**src/rtl/tick_timer.sv**
```systemverilog
// ---------------------------------------------------------------------------
// tick_timer
//   Programmable countdown timer driven by the 1us/1ms/1s tick strobes of the
//   clock divider (or by the raw clock). It counts a loaded number of ticks of
//   the selected unit, then pulses done for one cycle and raises a sticky irq.
//   It runs one-shot or periodic (auto-reload, no dead cycle between periods).
//
//   Optional feature macro: TICK_TIMER_OVERRUN_EN
//     defined   -> extra output 'overrun' (sticky): set when an expiry happens
//                  while irq is still 1, cleared by irq_clr (set wins).
//     undefined -> no overrun port; back-to-back expiries merge into irq.
//
// Ports
//   clk         system clock (tick strobes are in this domain)
//   rst         asynchronous, active-high reset
//   tick_us     1-cycle strobe per microsecond
//   tick_ms     1-cycle strobe per millisecond
//   tick_s      1-cycle strobe per second
//   unit_sel    00=us 01=ms 10=s 11=every clk; sampled on accepted start
//   load_val    tick count; sampled on accepted start
//   periodic    1 = auto-reload; sampled on accepted start
//   start       start request (level), acted on only in IDLE
//   stop        abort request, highest priority
//   irq_clr     clears irq (and overrun)
//   busy        1 while in RUN; this is the registered FSM state, so it also
//               serves as the state observation point
//   done        1-cycle pulse per expiry
//   irq         sticky expiry flag
//   cnt_remain  ticks left in the current period
//
// Handshake: there is no valid/ready pair here. start is a level request that
// is accepted on any clock edge where the FSM is IDLE and stop is low; while
// RUN, start is ignored. stop and irq_clr act on every edge they are high.
// ---------------------------------------------------------------------------
module tick_timer #(
  parameter int CNT_WIDTH = 16
) (
  input  logic                 clk,
  input  logic                 rst,
  input  logic                 tick_us,
  input  logic                 tick_ms,
  input  logic                 tick_s,
  input  logic [1:0]           unit_sel,
  input  logic [CNT_WIDTH-1:0] load_val,
  input  logic                 periodic,
  input  logic                 start,
  input  logic                 stop,
  input  logic                 irq_clr,
  output logic                 busy,
  output logic                 done,
  output logic                 irq,
`ifdef TICK_TIMER_OVERRUN_EN
  output logic                 overrun,
`endif
  output logic [CNT_WIDTH-1:0] cnt_remain
);

  localparam logic [CNT_WIDTH-1:0] ONE = CNT_WIDTH'(1);

  typedef enum logic {
    ST_IDLE = 1'b0,
    ST_RUN  = 1'b1
  } state_t;

  state_t               state;
  logic [1:0]           unit_q;
  logic [CNT_WIDTH-1:0] load_q;
  logic                 periodic_q;
  logic                 sel_tick;
  logic                 expire;

  // Tick selection uses the latched unit, so unit_sel changes during RUN
  // have no effect until the next start.
  always_comb begin
    sel_tick = 1'b0;
    case (unit_q)
      2'b00:   sel_tick = tick_us;
      2'b01:   sel_tick = tick_ms;
      2'b10:   sel_tick = tick_s;
      default: sel_tick = 1'b1;
    endcase
  end

  // An expiry is either a zero-length start (completes immediately without
  // entering RUN) or the last selected tick of a period. stop suppresses both.
  always_comb begin
    expire = 1'b0;
    if (!stop) begin
      if (state == ST_IDLE)
        expire = start && (load_val == '0);
      else
        expire = sel_tick && (cnt_remain == ONE);
    end
  end

  always_ff @(posedge clk or posedge rst) begin
    if (rst) begin
      state      <= ST_IDLE;
      busy       <= 1'b0;
      done       <= 1'b0;
      irq        <= 1'b0;
      cnt_remain <= '0;
      unit_q     <= 2'b00;
      load_q     <= '0;
      periodic_q <= 1'b0;
    end else begin
      done <= expire;
      // Set wins over a simultaneous clear.
      irq  <= expire | (irq & ~irq_clr);

      if (stop) begin
        state      <= ST_IDLE;
        busy       <= 1'b0;
        cnt_remain <= '0;
      end else begin
        case (state)
          ST_IDLE: begin
            if (start) begin
              unit_q     <= unit_sel;
              load_q     <= load_val;
              periodic_q <= periodic;
              if (load_val != '0) begin
                state      <= ST_RUN;
                busy       <= 1'b1;
                cnt_remain <= load_val;
              end else begin
                cnt_remain <= '0;
              end
            end
          end
          ST_RUN: begin
            // A tick coinciding with the accepted start never reaches here,
            // since that cycle was spent in IDLE.
            if (sel_tick) begin
              if (cnt_remain == ONE) begin
                if (periodic_q) begin
                  cnt_remain <= load_q;
                end else begin
                  cnt_remain <= '0;
                  state      <= ST_IDLE;
                  busy       <= 1'b0;
                end
              end else if (cnt_remain != '0) begin
                cnt_remain <= cnt_remain - ONE;
              end
            end
          end
        endcase
      end
    end
  end

`ifdef TICK_TIMER_OVERRUN_EN
  // Uses the pre-update irq: an expiry that finds irq already set means the
  // previous expiry was never serviced.
  always_ff @(posedge clk or posedge rst) begin
    if (rst)
      overrun <= 1'b0;
    else
      overrun <= (expire & irq) | (overrun & ~irq_clr);
  end
`endif

endmodule

```
**config.mk**
```make
export PLATFORM = asap7
export DESIGN_NAME = tick_timer
export DESIGN_NICKNAME = d
export VERILOG_FILES = /design/src/rtl/tick_timer.sv
export SDC_FILE = /design/constraint.sdc
export NUM_CORES = 1
export LEC_CHECK = 0
export ABC_AREA = 0
export BUFFER_PORTS_ARGS = -buffer_cell BUFx2_ASAP7_75t_R
export CAP_MARGIN = 30
export CORE_MARGIN = 0.5
export CORE_UTILIZATION = 36
export CORNER = BC
export CTS_CLUSTER_DIAMETER = 25
export DETAILED_ROUTE_END_ITERATION = 8
export GPL_TIMING_DRIVEN = 0
export PLACE_DENSITY = 0.55
export SYNTH_ARGS = -nofsm -noshare
export SYNTH_HDL_FRONTEND = slang
export SYNTH_SLANG_ARGS = --single-unit
export TNS_END_PERCENT = 5
```
**constraint.sdc**
```tcl
# times in ps, capacitances in fF
create_clock -name clk -period 350 [get_ports clk]
set_input_delay 0 -clock clk [delete_from_list [all_inputs] [get_ports clk]]
set_output_delay 0 -clock clk [all_outputs]
set_load 0.5 [all_outputs]
```
==> out/results.ini <==
[outcome]
status=complete, no violations

[clock_tree]
root_buffer=BUFx2
cts_buffer_depth=2
cts.sinks=39
tritoncts=done
cts_buffers=5
clk_pin_slew_worst_paths_ps=27
h-tree-depth=2
clock_latency_ps=40
postCtsSetupRepairBufs=0
cts-resized-gates=0

[finish]
fill_cells=576
postLayoutCoreUtil=0.491
syn2layout_area_growth_pct=34.4
nets=444
fin_area_um2=49.0
final_common_cell=BUFx2
layout.cells.non_filler=490
n_antenna_cell=0
layout-drive-gt1-share=0.471
final_cell_mix=BUFx2, INVx1, DFFASRHQNx1, TIEHIx1, NAND2x1

[setup_path]
crit_type=reg2reg
reg2reg_slack_ps=114
worstSetupEndpointType=flop
r2r-start=cnt_remain[7]$_DFFE_PP0P_
r2r_end=cnt_remain[5]$_DFFE_PP0P_
arrival_ps=263
r2r_cells=6
worstPathMaxFanout=10
required_ps=377
cp-start-kind=flop

[floorplan]
core_um2=99.8
die_y_um=11.1
die-area_um2=122
fp.dieW_um=11.1
ios=46
start_util=0.365
num_rows=37

[sta]
rsz0062_at_grt=false
tns_ps=0
drv_slew=0
min_period_over_period=0.674
finalSetupViolCount=0
maxSlewHeadroom=0.587
worstMarginPinSlew_ps=132
fmax_ghz=4.24
hold_viol=0
finalCriticalPeriod_ps=236
fin_skew_ps=4.11

[routing]
via_per_inst=6.57
drt_pass1_iterations=4
routed_wl_um=936
drtIter0Drc=68
drt-wirelength-per-cell_um=1.91
wl_m2_um=381
drc_errors=0
num_vias=3219
wl_m4_um=49
ant_nets=0
wl_m3_um=471

[grt]
grt_max_degree=22
grt_pass1_vias=2879
grt_pass1_wl_um=1460
grt.total_usage=0.0963
globalRoute.totalOverflow=0

[power]
pwr_density_cell_mw_per_mm2=12200
power_uw=599
leakagePower_nw=25.1
ir_drop_v=0.00296

[logic_synthesis]
syn_area_um2=36.5
syn_inst=261
synth-seq-cells=39
ys_seq_area_frac=0.406
yosysWarnings=1
ys_async_sr_fraction=1.00
synth-main-ff-cell=DFFASRHQNx1
syn_avg_cell_area_um2=0.140
synth_cell_types=34

[min_path]
holdCritPathClass=in2async

[place]
postPlaceCellArea_um2=43.7
post-dp-hpwl_um=662
gp_congestion=0.548
dp_cells=418
io_buffers=44

[flow_run]
cap_violations=0

==> worst max-delay path by stage <==
stage / from / endpoint / slack (ps) / cells past startpoint
6_report: cnt_remain[7]$_DFFE_PP0P_ / cnt_remain[5]$_DFFE_PP0P_ / 114 / 6
5_1_grt: state$_DFF_PP0_ / cnt_remain[4]$_DFFE_PP0P_ / 111 / 6
4_1_cts: cnt_remain[8]$_DFFE_PP0P_ / cnt_remain[5]$_DFFE_PP0P_ / 118 / 6
3_5_place_dp: state$_DFF_PP0_ / cnt_remain[3]$_DFFE_PP0P_ / 122 / 6
3_3_place_gp: state$_DFF_PP0_ / cnt_remain[1]$_DFFE_PP0P_ / 122 / 6
2_1_floorplan: cnt_remain[4]$_DFFE_PP0P_ / cnt_remain[10]$_DFFE_PP0P_ / 139 / 6
==> worst max-delay path: stages, from the launching register on <==
cell	delay [ps]
DFFASRHQNx1	63
AND4x2	29
AND2x2	23
NAND3x1	29
BUFx3	26
AND5x1	32
AO221x2	18
==> through the flow <==
step	hold WS, ps	worst slack [ps]
2_1_floorplan	4.88	139
3_3_place_gp	16.4	122
3_5_place_dp	16.6	122
4_1_cts	0.0817	118
5_1_grt	0.0393	111
6_report	1.01	114
==> kinds of logic (layout without fill, tap and decap cells) <==
logic type	count (synthesis)	in the layout	share of synthesized area
simple gates	88	88	0.244
compound gates	64	64	0.210
buf+inv	58	175	0.0900
xor+xnor	11	11	0.0484
other cells	1	39	0.00120
flops	39	39	0.406
==> flip-flops by register name (all words and copies together) (netlist names) <==
name and cells:
busy 1, cnt_remain 16, done 1, irq 1, load_q 16, periodic_q 1, state 1, unit_q 2
==> report_power, final <==
part / total [mW] / internal [mW] / switching, mW
Clock: 0.0760 / 0.0230 / 0.0529
Sequential: 0.212 / 0.176 / 0.0359
Combinational: 0.311 / 0.179 / 0.133
Total: 0.599 / 0.377 / 0.221
==> final cells by class <==
class | instances | area (um^2) | area share
sequential | 39 | 14.8 | 0.302
multi-input combinational | 163 | 18.3 | 0.374
buffer | 15 | 1.40 | 0.0286
tap | 74 | 2.16 | 0.0440
clock buffer | 6 | 0.437 | 0.00893
inverter | 43 | 1.88 | 0.0384
timing repair buffer | 111 | 8.28 | 0.169
tie | 39 | 1.71 | 0.0348
==> synthesized netlist by cell type, types with 6 or more instances <==
cell type / count / area [um^2]
AO221x2: 10 / 1.60
OA21x2: 21 / 2.14
DFFASRHQNx1: 39 / 14.8
INVx1: 43 / 1.88
BUFx2: 10 / 0.729
XNOR2x2: 11 / 1.76
AND4x1: 7 / 0.714
AND2x2: 6 / 0.525
AO21x1: 13 / 1.14
AND5x1: 14 / 1.63
AND3x1: 8 / 0.700
NAND2x1: 27 / 2.36
==> per-layer routing <==
| metal | GRT usage | up-vias | share of wire |
|---|---|---|---|
| M7 | 0 | - | 0 |
| M6 | 0 | 0 | 0 |
| M5 | 0.0313 | 0 | 0.036 |
| M4 | 0.0204 | 38 | 0.052 |
| M3 | 0.192 | 160 | 0.50 |
| M2 | 0.227 | 1814 | 0.41 |
| M1 | - | 1207 | - |
==> repair_timing <==
| action | 4_1_cts | 5_1_grt |
|---|---|---|
| setup endpoints to repair | 0 | 0 |
| endpoints found under the hold margin | 56 | 3 |
| hold buffers | 63 | 3 |
Note: power is estimated with default switching activity, not from simulation.
